===== src/rtl/cache_mesi_arbiter_pkg.sv =====
// cache_mesi_arbiter_pkg: shared types and helpers for the MESI coherence sequencer.
package cache_mesi_arbiter_pkg;

  localparam int CACHE_MESI_OP_WIDTH = 3;

  typedef enum logic [CACHE_MESI_OP_WIDTH-1:0] {
    CACHE_MESI_OPERATION_REJECT            = 3'd0,
    CACHE_MESI_OPERATION_SHARED            = 3'd1,
    CACHE_MESI_OPERATION_MODIFIED          = 3'd2,
    CACHE_MESI_OPERATION_UPGRADE           = 3'd3,
    CACHE_MESI_OPERATION_NORMAL_EVICT      = 3'd4,
    CACHE_MESI_OPERATION_NORMAL_EVICT_DATA = 3'd5,
    CACHE_MESI_OPERATION_FORCE_EVICT       = 3'd6
  } cache_mesi_operation_t;

  // Requests and responses both carry a plain MESI operation code.
  typedef cache_mesi_operation_t cache_mesi_request_t;
  typedef cache_mesi_operation_t cache_mesi_response_t;

  typedef enum logic [1:0] {
    CACHE_MESI_ARB_IDLE        = 2'd0,
    CACHE_MESI_ARB_SNOOP_ISSUE = 2'd1,
    CACHE_MESI_ARB_SNOOP_WAIT  = 2'd2,
    CACHE_MESI_ARB_RESPOND     = 2'd3
  } cache_mesi_arbiter_state_t;

  // Ownership ops must invalidate every other copy before they are granted.
  function automatic logic cache_is_mesi_ownership_op(cache_mesi_operation_t op);
    return (op == CACHE_MESI_OPERATION_MODIFIED) || (op == CACHE_MESI_OPERATION_UPGRADE);
  endfunction

endpackage


===== src/rtl/cache_mesi_arbiter_select.sv =====
// cache_mesi_arbiter_select: combinational one-hot grant, searching upward from a
// start pointer and wrapping. A pointer of 0 gives lowest-index-first priority.
module cache_mesi_arbiter_select
  import cache_mesi_arbiter_pkg::*;
#(
  parameter int NUM_CLIENTS = 2
) (
  input  logic [NUM_CLIENTS-1:0]         req_i,
  input  logic [$clog2(NUM_CLIENTS)-1:0] ptr_i,
  output logic [NUM_CLIENTS-1:0]         grant_o,
  output logic [$clog2(NUM_CLIENTS)-1:0] idx_o,
  output logic                           valid_o
);
  localparam int CLIENT_WIDTH = $clog2(NUM_CLIENTS);

  int                      pos;
  logic [CLIENT_WIDTH-1:0] pos_w;

  // First requester at or after the pointer wins
  always_comb begin
    grant_o = '0;
    idx_o   = '0;
    valid_o = 1'b0;
    pos     = 0;
    pos_w   = '0;
    for (int i = 0; i < NUM_CLIENTS; i++) begin
      pos = int'(ptr_i) + i;
      if (pos >= NUM_CLIENTS) pos = pos - NUM_CLIENTS;
      pos_w = CLIENT_WIDTH'(pos);
      if (!valid_o && req_i[pos_w]) begin
        valid_o        = 1'b1;
        grant_o[pos_w] = 1'b1;
        idx_o          = pos_w;
      end
    end
  end

endmodule


===== src/rtl/cache_mesi_arbiter.sv =====
// cache_mesi_arbiter: single-transaction MESI coherence sequencer for NUM_CLIENTS
// private caches. Ownership ops snoop every other client and collect acks before
// the response; all other ops respond one cycle after acceptance.
// Optional: define CACHE_MESI_ARBITER_ROUND_ROBIN_EN for round-robin arbitration;
// the default build uses fixed lowest-index priority with no pointer register.
module cache_mesi_arbiter
  import cache_mesi_arbiter_pkg::*;
#(
  parameter int NUM_CLIENTS = 2,
  parameter int ADDR_WIDTH  = 26
) (
  input  logic                                       clk,
  input  logic                                       rst_n,
  input  logic [NUM_CLIENTS-1:0]                     req_valid,
  output logic [NUM_CLIENTS-1:0]                     req_ready,
  input  logic [NUM_CLIENTS*CACHE_MESI_OP_WIDTH-1:0] req_op,
  input  logic [NUM_CLIENTS*ADDR_WIDTH-1:0]          req_addr,
  output logic [NUM_CLIENTS-1:0]                     resp_valid,
  input  logic [NUM_CLIENTS-1:0]                     resp_ready,
  output logic [CACHE_MESI_OP_WIDTH-1:0]             resp_op,
  output logic [NUM_CLIENTS-1:0]                     snoop_valid,
  input  logic [NUM_CLIENTS-1:0]                     snoop_ready,
  output logic [ADDR_WIDTH-1:0]                      snoop_addr,
  input  logic [NUM_CLIENTS-1:0]                     snoop_ack_valid,
  input  logic [NUM_CLIENTS-1:0]                     snoop_ack_dirty,
  output logic                                       busy,
  output logic                                       dirty_seen
);
  localparam int CLIENT_WIDTH = $clog2(NUM_CLIENTS);

  cache_mesi_arbiter_state_t state_q, state_d;
  logic [CLIENT_WIDTH-1:0]   winner_q, winner_d;
  logic [ADDR_WIDTH-1:0]     addr_q, addr_d;
  cache_mesi_operation_t     resp_op_q, resp_op_d;
  logic [NUM_CLIENTS-1:0]    snoop_pend_q, snoop_pend_d;
  logic [NUM_CLIENTS-1:0]    ack_got_q, ack_got_d;
  logic                      dirty_q, dirty_d;
  logic                      dirty_seen_q, dirty_seen_d;

  logic [NUM_CLIENTS-1:0]    sel_grant;
  logic [CLIENT_WIDTH-1:0]   sel_idx;
  logic                      sel_valid;
  logic [CLIENT_WIDTH-1:0]   ptr;
  cache_mesi_operation_t     sel_op;
  logic [ADDR_WIDTH-1:0]     sel_addr;
  logic [NUM_CLIENTS-1:0]    win_oh;
  logic [NUM_CLIENTS-1:0]    ack_new;

  cache_mesi_arbiter_select #(
    .NUM_CLIENTS (NUM_CLIENTS)
  ) u_select (
    .req_i   (req_valid),
    .ptr_i   (ptr),
    .grant_o (sel_grant),
    .idx_o   (sel_idx),
    .valid_o (sel_valid)
  );

`ifdef CACHE_MESI_ARBITER_ROUND_ROBIN_EN
  logic [CLIENT_WIDTH-1:0] ptr_q, ptr_d;

  // Move the search start just past each accepted winner
  always_comb begin
    ptr_d = ptr_q;
    if ((state_q == CACHE_MESI_ARB_IDLE) && sel_valid) begin
      ptr_d = (sel_idx == CLIENT_WIDTH'(NUM_CLIENTS - 1)) ? '0 : sel_idx + 1'b1;
    end
  end

  // Round-robin pointer register
  always_ff @(posedge clk or negedge rst_n) begin
    if (!rst_n) ptr_q <= '0;
    else        ptr_q <= ptr_d;
  end

  assign ptr = ptr_q;
`else
  assign ptr = '0;
`endif

  // Route the selected client's op and line address toward the latches
  always_comb begin
    sel_op   = CACHE_MESI_OPERATION_REJECT;
    sel_addr = '0;
    for (int i = 0; i < NUM_CLIENTS; i++) begin
      if (sel_idx == CLIENT_WIDTH'(i)) begin
        sel_op   = cache_mesi_operation_t'(req_op[i*CACHE_MESI_OP_WIDTH +: CACHE_MESI_OP_WIDTH]);
        sel_addr = req_addr[i*ADDR_WIDTH +: ADDR_WIDTH];
      end
    end
  end

  assign win_oh  = NUM_CLIENTS'(1) << winner_q;
  // Only the first ack from each non-winner counts; own-bit and repeat acks drop out.
  assign ack_new = snoop_ack_valid & ~win_oh & ~ack_got_q;

  // Next-state and handshake outputs for the transaction sequencer
  always_comb begin
    state_d      = state_q;
    winner_d     = winner_q;
    addr_d       = addr_q;
    resp_op_d    = resp_op_q;
    snoop_pend_d = snoop_pend_q;
    ack_got_d    = ack_got_q;
    dirty_d      = dirty_q;
    dirty_seen_d = dirty_seen_q;
    req_ready    = '0;
    resp_valid   = '0;

    // Acks are collected while snoops are still being issued as well as while waiting.
    if ((state_q == CACHE_MESI_ARB_SNOOP_ISSUE) || (state_q == CACHE_MESI_ARB_SNOOP_WAIT)) begin
      ack_got_d = ack_got_q | ack_new;
      dirty_d   = dirty_q | (|(ack_new & snoop_ack_dirty));
    end

    case (state_q)
      CACHE_MESI_ARB_IDLE: begin
        req_ready = rst_n ? sel_grant : '0;
        if (sel_valid) begin
          winner_d     = sel_idx;
          addr_d       = sel_addr;
          ack_got_d    = '0;
          dirty_d      = 1'b0;
          snoop_pend_d = '0;
          if (cache_is_mesi_ownership_op(sel_op)) begin
            resp_op_d    = sel_op;
            snoop_pend_d = ~sel_grant;
            state_d      = CACHE_MESI_ARB_SNOOP_ISSUE;
          end else begin
            if ((sel_op == CACHE_MESI_OPERATION_SHARED) ||
                (sel_op == CACHE_MESI_OPERATION_NORMAL_EVICT) ||
                (sel_op == CACHE_MESI_OPERATION_NORMAL_EVICT_DATA)) begin
              resp_op_d = sel_op;
            end else begin
              resp_op_d = CACHE_MESI_OPERATION_REJECT;
            end
            state_d = CACHE_MESI_ARB_RESPOND;
          end
        end
      end
      CACHE_MESI_ARB_SNOOP_ISSUE: begin
        snoop_pend_d = snoop_pend_q & ~snoop_ready;
        if (snoop_pend_d == '0) state_d = CACHE_MESI_ARB_SNOOP_WAIT;
      end
      CACHE_MESI_ARB_SNOOP_WAIT: begin
        if ((ack_got_d | win_oh) == '1) begin
          dirty_seen_d = dirty_d;
          state_d      = CACHE_MESI_ARB_RESPOND;
        end
      end
      CACHE_MESI_ARB_RESPOND: begin
        resp_valid = win_oh;
        if (|(resp_ready & win_oh)) state_d = CACHE_MESI_ARB_IDLE;
      end
      default: state_d = CACHE_MESI_ARB_IDLE;
    endcase
  end

  // Transaction state registers
  always_ff @(posedge clk or negedge rst_n) begin
    if (!rst_n) begin
      state_q      <= CACHE_MESI_ARB_IDLE;
      winner_q     <= '0;
      addr_q       <= '0;
      resp_op_q    <= CACHE_MESI_OPERATION_REJECT;
      snoop_pend_q <= '0;
      ack_got_q    <= '0;
      dirty_q      <= 1'b0;
      dirty_seen_q <= 1'b0;
    end else begin
      state_q      <= state_d;
      winner_q     <= winner_d;
      addr_q       <= addr_d;
      resp_op_q    <= resp_op_d;
      snoop_pend_q <= snoop_pend_d;
      ack_got_q    <= ack_got_d;
      dirty_q      <= dirty_d;
      dirty_seen_q <= dirty_seen_d;
    end
  end

  assign snoop_valid = snoop_pend_q;
  assign snoop_addr  = addr_q;
  assign resp_op     = resp_op_q;
  assign busy        = (state_q != CACHE_MESI_ARB_IDLE);
  assign dirty_seen  = dirty_seen_q;

endmodule

===== config.mk =====
export PLATFORM = asap7
export DESIGN_NAME = cache_mesi_arbiter
export DESIGN_NICKNAME = d
export VERILOG_FILES = /design/src/rtl/cache_mesi_arbiter_pkg.sv /design/src/rtl/cache_mesi_arbiter_select.sv /design/src/rtl/cache_mesi_arbiter.sv
export SDC_FILE = /design/constraint.sdc
export NUM_CORES = 1
export LEC_CHECK = 0
export BUFFER_PORTS_ARGS = -buffer_cell BUFx2_ASAP7_75t_R
export CORE_MARGIN = 1.2
export CORE_UTILIZATION = 30
export CORNER = BC
export CTS_BUF_LIST = BUFx4_ASAP7_75t_R
export CTS_CLUSTER_SIZE = 25
export DETAILED_ROUTE_END_ITERATION = 16
export PLACE_DENSITY = 0.66
export SLEW_MARGIN = 20
export SYNTH_ARGS = -nofsm -noshare
export SYNTH_HDL_FRONTEND = slang
export SYNTH_HIERARCHICAL = 1
export SYNTH_MINIMUM_KEEP_SIZE = 0
export SYNTH_SLANG_ARGS = --single-unit

===== constraint.sdc =====
# times in ps, capacitances in fF
create_clock -name clk -period 190 [get_ports clk]
set_clock_uncertainty 20 [all_clocks]
set_input_delay 19 -clock clk [delete_from_list [all_inputs] [get_ports clk]]
set_output_delay 19 -clock clk [all_outputs]
set_load 2 [all_outputs]

# Word level (Yosys, flattened, before mapping)

Cells that the tools add are included.
Widths: inputs -> output; s select.

Register bits: 38
Input bits: 70
Output and inout port bits: 37
Word-level logic and storage cells: 77

Equality and inequality tests: 13
Shift-type cells: 1
Muxes and demuxes: 27
Bitwise logic cells: 12
Reductions and logical operators: 16

Operator list:

| operator            | number |
|---|---|
| $mux 2              | 14 |
| $mux 26             | 1 |
| $and 2x2->2         | 5 |
| $mux 3              | 3 |
| $not 2->2           | 4 |
| $pmux 2 s4          | 1 |
| $mux 1              | 7 |
| $eq 2x2->1 const B  | 3 |
| $eq 3x2->1 const B  | 2 |
| $eq 3x3->1 const B  | 2 |
| $reduce_and 2->1    | 3 |
| $logic_not 2->1     | 2 |
| $logic_or 1x1->1    | 4 |
| $ne 2x1->1 const B  | 2 |
| $ne 2x2->1 const B  | 2 |
| $or 2x2->2          | 2 |
| $pmux 2 s2          | 1 |
| $reduce_and 4->1    | 1 |
| $reduce_bool 2->1   | 2 |
| $reduce_or 2->1     | 2 |
| $eq 3x1->1 const B  | 1 |
| $eq 2x1->1 const B  | 1 |
| $shl 1x1->2 const A | 1 |
| $logic_and 1x1->1   | 1 |
| other kinds (2)     | 2 |

# Depth between registers and ports, before layout

Gate-level depths: netlist of run 1.

Depth after elaboration: 10
Gate-level depth with buffers: 8
Depth with buffers taken out: 6

# Cells and area by module

The synthesis of run 1 kept the hierarchy.

By module, submodules not included:

| module                    | instances | cells an instance | area each (um2) | sequential area each (um2) |
|---|---|---|---|---|
| cache_mesi_arbiter        | 1         | 264               | 33.432          | 14.405 |
| cache_mesi_arbiter_select | 1         | 5                 | 0.467           | 0.000 |

# Worst setup path before layout of run 1

Ideal clock, no wire load.

Path kind: flip-flop to flip-flop
From: register state_q[1]
To: register dirty_seen_q, in the netlist dirty_seen
Setup time: 14.7 ps
Arrival time: 156.8 ps
Data required time: 155.3 ps
Path slack: -1.4 ps
Stages on the path, launching flop included: 5
Period minus slack after synthesis: 191.4 ps
Cell sequence: DFFASRHQNx1 XOR2x2 AND5x1 OR5x1 OA22x2

Longest elaborated chain between the ends: 6

Ends and longest elaborated chain:

| item                                     | RTL line                                             | text |
|---|---|---|
| start, declared                          | cache_mesi_arbiter.sv:31                             | `cache_mesi_arbiter_state_t state_q, state_d;` |
| start signal, assigned                   | cache_mesi_arbiter.sv:171                            | `state_q <= state_d;` |
| $eq 2x1->1 or $eq 2x2->1 (tied branches) | cache_mesi_arbiter.sv:111, cache_mesi_arbiter.sv:116 |  |
| $logic_or 1x1->1                         | cache_mesi_arbiter.sv:111                            | `if ((state_q == CACHE_MESI_ARB_SNOOP_ISSUE) \|\| (state_q == CACHE_MESI_ARB_SNOOP_WAIT)) begin` |
| $mux 2                                   | cache_mesi_arbiter.sv:111                            |  |
| $or 2x2->2                               | cache_mesi_arbiter.sv:146                            | `if ((ack_got_d \| win_oh) == '1) begin` |
| $eq 2x2->1                               | cache_mesi_arbiter.sv:146                            |  |
| $reduce_and 2->1 (no line)               | -                                                    |  |
| end signal, assigned                     | cache_mesi_arbiter.sv:178                            | `dirty_seen_q <= dirty_seen_d;` |
| end, declared                            | cache_mesi_arbiter.sv:38                             | `logic dirty_seen_q, dirty_seen_d;` |

Several ways; a longest one is shown, not always the timed one.
A chain may end at the register's enable or synchronous reset.

# Final worst setup path of run 1

From: register state_q[1]
To: output resp_valid[1]

Longest elaborated chain between the ends: 2

Ends and longest elaborated chain:

| item          | RTL line                  | text |
|---|---|---|
| $eq 2x2->1    | cache_mesi_arbiter.sv:116 | `case (state_q)` |
| $mux 2        | cache_mesi_arbiter.sv:116 |  |
| end, declared | cache_mesi_arbiter.sv:18  | `output logic [NUM_CLIENTS-1:0] resp_valid,` |

Every way passes these cells.

==> impl_results.md, run 1 <==
- Most used cell, CP: BUFx3
- Root buffer cell: BUFx4
- Violated checks: setup timing
- Largest net degree at the start of global routing: 39
- Final wirelength: 955 um
- Max FO, Critical Path: 4
- Die X: about 13 um
- Mapped cell area: between 30 and 40 um^2
- Layout cell share with drive strength beyond 1: 57.5%
- Worst Setup End Kind: output pin
- Clk sinks: 38
- Synthesis-stage register bit count: 38
- R2R cell count: 5
- DRC: 0
- Slew Viols, Final: 0
- DIE HEIGHT: 13.0 um
- Commonest cells after routing, fill and taps aside: BUFx2, INVx1, DFFASRHQNx1, TIEHIx1
- Status: complete, but fails checks
- Final Hold Vio Count: 0
- Inserted Diodes: 0
- Cell row count: 38
- Antenna Nets Post-Route: 0
- Clk buf depth: 2
- Termination of the worst setup path: resp_valid[1]
- Hold_ws: just over 3 ps
- YS warnings: 33
- Area of the multi-input gates: about 15 um^2
- Distinct cell type count after synthesis: 31
- Total power: about 1.8 mW
- Hold crit path type: in2reg
- DIE AREA: roughly 170 um^2
- Total track usage: under 10%
- Worst Slack Setup Final: -5.16 ps
- Total area of sequential cells: approximately 14 um^2
- Worst VDD drop: between 8 and 9 mV
- CTS buffer count: 5
- Port Buffer Count: 106
- Least-Margin Pin Slew: roughly 85 ps
- Global-route wire length before repair: roughly 1500 um
- Max-cap violations: 0
- Crit Reg-Reg Startpoint: state_q[1]
- Drt initial violations: 55
- Total grt overflow: 0
- Initial Util: 31.2%
- DR vias: 3461
- Via density: ~5.5
- Routability cong.: approximately 0.54
- CP max-delay cell: DFFASRHQNx1
- RSZ-0062 raised after global routing: yes
- Sequential area share after synthesis: between 40 and 50%
- Fmax: between 5 and 6 GHz
- CP max stage delay: 51 ps
- Core Area: roughly 110 um^2
- WS Path Type: reg2out
- Vias in the first global route: 3347
- LEAKAGE: 30.8 nW
- Reg-to-Reg End: dirty_seen
- 1st-pass router iterations: 4
- NumNets Final: around 620
- Critical path cell sequence: BUFx3, OR3x1, INVx1, BUFx3
- Flop2flop setup slack: -5 ps
- Worst Setup SP: state_q[1]
- CTS clk-pin slew, worst paths: between 15 and 20 ps
- Critical path startpoint category: register
- Pwr dens: roughly 31000 mW/mm^2
- Area Overhead vs Synth: 67.1%
- Slew headroom: between 70% and 80%
- Critical path required time: roughly 150 ps
- Fin crit share: 103%
- CP Data Arrival Time: around 160 ps
- Final Critical Period: around 200 ps
- Fillers: about 580
- Mean Syn Cell Area: 0.126 um^2
- Clock Latency Late Sink: 42 ps
- Endpoints failing setup: 4
- DP HPWL: 653 um
- Wire per inst: 1.51 um
- CTS tree: done
- Commonest non-fill, non-tap cell in the layout: BUFx2
- IO Pins: ~110
- Synth Instances: 269
- H-tree depth: 2
critical path: cells and delay by family (launching register included):
kind	cells	cell delay, ps
buffers and inverters	3	42
DFF	1	51
and+or+nand+nor	1	21
metrics by stage:
| step | setup slack (ps) | area [um^2] | TNS, ps | cells | util (%) |
|---|---|---|---|---|---|
| 3_5_place_dp | 5.88 | 45.7 | 0 | 486 | 42.1 |
| 6_report | -5.16 | 56.6 | -13.6 | 631 | 52.2 |
| 3_3_place_gp | 6.50 | 45.7 | 0 | 486 | 42.1 |
| 2_1_floorplan | -0.977 | 35.6 | -0.977 | 307 | - |
| 5_1_grt | -10.4 | 56.6 | -40.3 | 631 | 52.2 |
| 4_1_cts | -5.69 | 54.3 | -16.0 | 600 | 50.0 |
worst min path at each step:
stage | cells after the start | start | to | slack, ps
after floorplan | 0 | rst_n | ack_got_q[0] | -18
after global placement | 1 | snoop_addr[15] | snoop_addr[15] | 19
after detailed placement | 1 | snoop_addr[25] | snoop_addr[25] | 19
after CTS | 4 | req_addr[2] | snoop_addr[2] | -18
after global routing | 4 | snoop_ack_valid[1] | dirty_q | 2
final | 4 | snoop_ack_valid[1] | dirty_q | 3
report_power, final:
group / internal (mW) / switching [mW] / total [mW]
Clock: 0.0705 / 0.107 / 0.178
Sequential: 0.521 / 0.112 / 0.633
Combinational: 0.506 / 0.452 / 0.958
Total: 1.10 / 0.671 / 1.77
timing repair:
action	CTS	global route
pin swaps	4	1
gates resized for setup	5	3
setup buffers	4	0
hold endpoints to repair	73	18
endpoints found under the setup margin	4	9
hold buffers	102	31
final cells by class:
cell class              count  share of cell area (%)
clock buffers               5                   0.901
multi-input cells         138                    26.2
well taps                  76                    3.91
flip-flops and latches     38                    25.4
tie cells                  40                    3.09
inverters                  72                    5.59
clock inverters             3                   0.360
repair buffers            259                    34.6
synthesized netlist by cell type (all sizes together):
master	n	area share, %
OR4	2	0.65
OR2	4	1.1
OA22	1	0.43
INV	72	9.3
NAND2	33	8.7
DFFASRHQN	38	42
OR3	2	0.52
AO211	1	0.69
OAI22	3	1.3
TIELO	1	0.13
OA21	5	1.5
AOI21	29	10
AND3	5	1.3
AND5	1	0.34
TIEHI	1	0.13
OR5	1	0.34
AND4	4	1.2
XOR2	1	0.47
AOI211	1	0.52
AO21	7	1.8
BUF	19	4.4
AND2	3	0.77
NOR2	2	0.52
OA211	32	11
AO32	1	0.34
logic make-up after synthesis:
kind of cell	after synthesis	share of synthesized area (%)
other	2	0.258
buffers and inverters	91	13.8
AOI/OAI and AO/OA	80	27.6
and+or+nand+nor	57	15.4
xor gates and xnor gates	1	0.473
DFF	38	42.5
sequential cells by signal (all words and copies together), names as in the netlist:
register	cells
dirty_seen	1
resp_op	3
winner_q	1
ack_got_q	2
snoop_addr	26
dirty_q	1
state_q	2
snoop_valid	2
metal layers:
layer	wire [um]	vias to the layer above	part of all wire [%]	track usage [%]
M1	-	1388	-	-
M7	0	-	0	0
M3	481	216	50	14.2
M5	62	0	6.5	2.70
M2	323	1799	34	13.7
M4	87	58	9.1	2.19
M6	0	0	0	0
Power figures use the tool's default switching activity.
==> run 2, diff against run 1 <==
- CORE_UTILIZATION: 30 -> 45
- PLACE_DENSITY: 0.66 -> 0.87
==> impl_results.md, run 2 (synthesis results as in run 1) <==
- Status: complete, but fails checks (unchanged)
- Violated checks: setup timing (unchanged)
- CP Data Arrival Time: 156 ps (about the same)
- Fin area: 56.8 um^2 (was 56.6 um^2)
- Critical path startpoint category: register (unchanged)
- Largest net degree at the start of global routing: 43 (was 39)
- CTS tree: done (unchanged)
- Max FO, Critical Path: 10 (was 4)
- DIE AREA: 123 um^2 (was 170 um^2)
- Commonest non-fill, non-tap cell in the layout: BUFx2 (unchanged)
- Core Area: 71.9 um^2 (was 109 um^2)
- Reg-to-Reg End: dirty_seen (unchanged)
- Port Buffer Count: 106 (unchanged)
- Antenna Nets Post-Route: 0 (unchanged)
- Final Core Density: 79.1% (was 52.2%)
- DIE HEIGHT: 11.1 um (was 13.0 um)
- Clk buf depth: 2 (unchanged)
- Drt initial violations: 44 (was 55)
- RSZ-0062 raised after global routing: yes (unchanged)
- WS Path Type: reg2out (unchanged)
- Clock Latency Late Sink: 41 ps (was 42 ps)
- Global-route wire length before repair: 1550 um (was 1500 um)
- Placed cell area: 45.2 um^2 (was 45.7 um^2)
- DR vias: 3599 (was 3461)
- 1st-pass router iterations: 4 (unchanged)
- Endpoints failing setup: 5 (was 4)
- Setup TNS: -16.0 ps (was -13.6 ps)
- Commonest cells after routing, fill and taps aside: BUFx2, INVx1, DFFASRHQNx1, TIEHIx1 (unchanged)
- Layout cell share with drive strength beyond 1: 57.3% (was 57.5%)
- Total grt overflow: 0 (unchanged)
- Final wirelength: 1040 um (was 955 um)
- Least-Margin Pin Slew: 49.5 ps (was 85.3 ps)
- Fin crit share: 102% (was 103%)
- Worst Setup End Kind: output pin (unchanged)
- Worst VDD drop: 7.56 mV (was 8.90 mV)
- Wire per inst: 1.69 um (was 1.51 um)
- LEAKAGE: 31.5 nW (was 30.8 nW)
- Placed Cells: 467 (was 486)
- Pwr dens: 31400 mW/mm^2 (was 31200 mW/mm^2)
- Final Hold Vio Count: 0 (unchanged)
- CTS buffer count: 5 (unchanged)
- Root buffer cell: BUFx4 (unchanged)
- Area Overhead vs Synth: 67.7% (was 67.1%)
- Cell row count: 31 (was 38)
- Slew headroom: 84.5% (was 73.3%)
- Hold_ws: 2.14 ps (was 3.07 ps)
- DRC: 0 (unchanged)
- Routability cong.: 0.533 (was 0.537)
- Total power: 1.78 mW (was 1.77 mW)
- Crit Reg-Reg Startpoint: state_q[0] (was state_q[1])
- Dpl ws: 1.88 ps (was 5.88 ps)
- Worst Slack Setup Final: -4.60 ps (was -5.16 ps)
- Initial Util: 47.2% (was 31.2%)
- Hold crit path type: in2async (was in2reg)
- NumNets Final: 626 (was 624)
- IO Pins: 107 (unchanged)
- Final Critical Period: 195 ps (about the same)
- Slew Viols, Final: 0 (unchanged)
- Fin cells: 617 (was 631)
- Inserted Diodes: 0 (unchanged)
- DP HPWL: 620 um (was 653 um)
- Die X: 11.1 um (was 13.0 um)
- Clk sinks: 38 (unchanged)
- Vias in the first global route: 3354 (was 3347)
- Max-cap violations: 0 (unchanged)
- R2R cell count: 5 (unchanged)
- Critical path required time: 151 ps (about the same)
- Fmax: 5.14 GHz (was 5.12 GHz)
- Via density: 5.83 (was 5.48)
- Total track usage: 9.62% (was 6.73%)
- H-tree depth: 2 (unchanged)
- CTS clk-pin slew, worst paths: 16 ps (was 17 ps)
- Largest register FFs: 26 (unchanged)
- Flop2flop setup slack: -4 ps (was -5 ps)
## run 2: worst max path at each step
stage | start | endpoint | slack (ps) | cells after the start
global placement | req_valid[0] | resp_op[0] | 3 | 8
finish | state_q[0] | resp_valid[0] | -5 | 4
CTS | state_q[0] | resp_valid[0] | -2 | 4
floorplan | state_q[1] | dirty_seen | -1 | 4
global route | state_q[0] | resp_valid[0] | -9 | 4
detailed placement | req_valid[0] | resp_op[2] | 2 | 7
## run 2: critical path, cell delays in order, from the launching register on
cell,delay [ps]
DFFASRHQNx1,48
BUFx6f,20
NOR2x1,13
AND2x2,17
BUFx2,14
## run 2: cell type report
| class | count | area, um^2 |
|---|---|---|
| tie cells | 40 | 1.75 |
| clock buffers | 5 | 0.510 |
| repair buffers | 261 | 20.1 |
| flip-flops and latches | 38 | 14.4 |
| multi-input cells | 138 | 15.0 |
| fillers | 316 | 15.0 |
| clock inverters | 1 | 0.0583 |
| inverters | 72 | 3.16 |
| well taps | 62 | 1.81 |
## run 2: metal layers
metal / GRT usage [%] / vias up / wire [um]
M1: - / 1390 / -
M2: 20.1 / 1864 / 326
M3: 20.2 / 293 / 550
M4: 3.30 / 52 / 119
M5: 3.21 / 0 / 46
M6: 0 / 0 / 0
M7: 0 / - / 0
## run 2: timing repair
action                                  in CTS  in global routing
endpoints found under the hold margin       73                 19
setup buffers                                6                  2
hold buffers                               101                 34
pin swaps                                    2                  2
endpoints found under the setup margin       4                 31
resized for setup                            0                  7
cloned                                       0                  1
## run 2: where the power goes
part / switching, mW / leakage (nW) / internal [mW] / total, mW
combinational: 0.472 / 26.4 / 0.518 / 0.990
clock: 0.0914 / 0.413 / 0.0650 / 0.156
sequential: 0.116 / 4.62 / 0.522 / 0.638
total: 0.680 / 31.5 / 1.10 / 1.78
==> run 3, diff against run 2 <==
- ABC_AREA: default -> 1
- PLACE_DENSITY: 0.87 -> 0.83
- clock period: 190 -> 230 ps (I/O delays scaled with it)
==> impl_results.md, run 3 <==
- Post-CTS Resized: 0 (unchanged)
- Drt initial violations: 56 (was 44)
- Worst Setup End Kind: output pin (unchanged)
- Commonest cells after routing, fill and taps aside: BUFx2, AO21x1, INVx1 (was BUFx2, INVx1, DFFASRHQNx1, TIEHIx1)
- LEAKAGE: 27.2 nW (was 31.5 nW)
- DP HPWL: 634 um (was 620 um)
- Setup TNS: 0 ps (was -16.0 ps)
- Hold wc startpoint: req_op[2]
- Largest register FFs: 26 (unchanged)
- Clock Latency Late Sink: 41 ps (about the same)
- Final wirelength: 898 um (was 1040 um)
- Hold depth: 5
- Final Core Density: 70.0% (was 79.1%)
- Hold-fix buffers, CTS: 91 (was 101)
- Global-route wire length before repair: 1460 um (was 1550 um)
- Synth Instances: 293 (was 269)
- Max FO, Critical Path: 8 (was 10)
- Clk buf depth: 2 (unchanged)
- RSZ-0062 raised after global routing: no (was yes)
- YS warnings: 33 (unchanged)
- Hold crit path type: in2reg (was in2async)
- CTS clk-pin slew, worst paths: 17 ps (was 16 ps)
- Flop2flop setup slack: 14 ps (was -4 ps)
- Total power: 1.54 mW (was 1.78 mW)
- Core Area: 76.5 um^2 (was 71.9 um^2)
- Mean Syn Cell Area: 0.122 um^2 (was 0.126 um^2)
- Inserted Diodes: 0 (unchanged)
- Least-Margin Pin Slew: 67.9 ps (was 49.5 ps)
- Endpoints failing setup: 0 (was 5)
- Synth top area share: 40.1% (was 42.5%)
- Worst Slack Setup Final: 7.08 ps (was -4.60 ps)
- Count leader, synth: AO21x1 (was INVx1)
- R2R cell count: 7 (was 5)
- Distinct cell type count after synthesis: 27 (was 31)
- Layout cell share with drive strength beyond 1: 49.9% (was 57.3%)
- DR vias: 3250 (was 3599)
- CTS buffer count: 5 (unchanged)
- Hold Path End: resp_op[2]
- CTS tree: done (unchanged)
- CP Data Arrival Time: 180 ps (was 156 ps)
- Largest net degree at the start of global routing: 32 (was 43)
- DRC: 0 (unchanged)
- Worst VDD drop: 7.23 mV (was 7.56 mV)
- DIE HEIGHT: 11.3 um (was 11.1 um)
- Synthesis-stage register bit count: 38 (unchanged)
- Die X: 11.3 um (was 11.1 um)
- Routability cong.: 0.551 (was 0.533)
- IO Pins: 107 (unchanged)
- Final Critical Period: 223 ps
- Area Overhead vs Synth: 49.2% (was 67.7%)
- Sequential area share after synthesis: 40.1% (was 42.5%)
- Critical path startpoint category: register (unchanged)
- Synth Flop Type: DFFASRHQNx1 (unchanged)
- Asr flop ratio synth: 100% (unchanged)
- Reg-to-Reg End: state_q[1] (was dirty_seen)
- H-tree depth: 2 (unchanged)
- Via density: 5.50 (was 5.83)
- Wire per inst: 1.52 um (was 1.69 um)
- Pwr dens: 28900 mW/mm^2 (was 31400 mW/mm^2)
- Cell row count: 32 (was 31)
- Dpl ws: 27.7 ps (was 1.88 ps)
- Status: finished, final reports clean (was complete, but fails checks)
- Fmax: 4.49 GHz
- Total track usage: 8.82% (was 9.62%)
- Mapped cell area: 35.9 um^2 (was 33.9 um^2)
- Max-cap violations: 0 (unchanged)
- Clk sinks: 38 (unchanged)
- Total grt overflow: 0 (unchanged)
- Top post-synthesis cells by area: DFFASRHQNx1, AO21x1, NOR2x1 (was DFFASRHQNx1, OA211x2, AOI21x1)
- Port Buffer Count: 106 (unchanged)
- Slew Viols, Final: 0 (unchanged)
- Final Hold Vio Count: 0 (unchanged)
- 1st-pass router iterations: 4 (unchanged)
- Crit Reg-Reg Startpoint: state_q[0] (unchanged)
- Synth cell count leaders: AO21x1, INVx1, NOR2x1 (was INVx1, DFFASRHQNx1, NAND2x1, OA211x2, AOI21x1)
- Fin crit share: between 90 and 100%
- Synth area leader: DFFASRHQNx1 (unchanged)
- Root buffer cell: BUFx4 (unchanged)
- Initial Util: 46.9% (was 47.2%)
- Vias in the first global route: 3331 (was 3354)
- Commonest non-fill, non-tap cell in the layout: BUFx2 (unchanged)
- Antenna Nets Post-Route: 0 (unchanged)
- NumNets Final: 596 (was 626)
- Critical path required time: 187 ps (was 151 ps)
- DIE AREA: 128 um^2 (was 123 um^2)
- WS Path Type: reg2out (unchanged)
- Postcts setup bufs: 0 (was 6)
- Slew headroom: 78.8% (was 84.5%)
## run 3: worst max path at each step
stage          slack (ps)  startpoint  cells after the start           end
2_1_floorplan          53  state_q[0]                      7    dirty_seen
3_3_place_gp           32  state_q[0]                      6    dirty_seen
3_5_place_dp           28  state_q[0]                      6    dirty_seen
4_1_cts                 7  state_q[0]                      3  req_ready[1]
5_1_grt                 2  state_q[0]                      3  req_ready[1]
6_report                7  state_q[0]                      3  req_ready[1]
## run 3: cell families after synthesis
family | Yosys count | synth area share [%]
buffers and inverters | 69 | 11.4
flip-flops | 38 | 40.1
AO/OA/AOI/OAI | 78 | 20.5
other | 2 | 0.244
AND/OR/NAND/NOR | 104 | 26.8
XOR/XNOR | 2 | 0.935
## run 3: power breakdown
part | internal (mW) | total [mW] | switching [mW]
combinational | 0.425 | 0.872 | 0.447
clock | 0.0573 | 0.143 | 0.0854
sequential | 0.417 | 0.531 | 0.113
## run 3: worst max-delay path: stages, from the launching register on
cell	delay [ps]
DFFASRHQNx1	70
AND2x2	31
AND3x1	20
BUFx2	15
## run 3: per-layer routing
metal | routed length [um] | share of wire [%] | vias to the layer above | global-route usage [%]
M7 | 0 | 0 | - | 0
M6 | 0 | 0 | 0 | 0
M4 | 101 | 11 | 62 | 3.77
M1 | - | - | 1320 | -
M5 | 57 | 6.3 | 0 | 3.27
M3 | 453 | 50 | 219 | 19.4
M2 | 285 | 32 | 1649 | 16.4
## run 3: cell type report
type | instances | area [um^2]
tap | 64 | 1.87
clock inverter | 3 | 0.190
sequential | 38 | 14.4
timing repair buffer | 205 | 15.1
inverter | 52 | 2.38
fill | 414 | 23.0
multi-input combinational | 184 | 17.3
tie | 40 | 1.75
clock buffer | 5 | 0.510
## run 3: stage by stage
stage	hold slack (ps)	instances	area [um^2]
after global routing	2.20	591	53.5
after floorplan	-13.9	331	37.5
after CTS	1.67	591	53.5
after global placement	13.1	492	46.2
final	2.15	591	53.5
after detailed placement	14.0	492	46.2
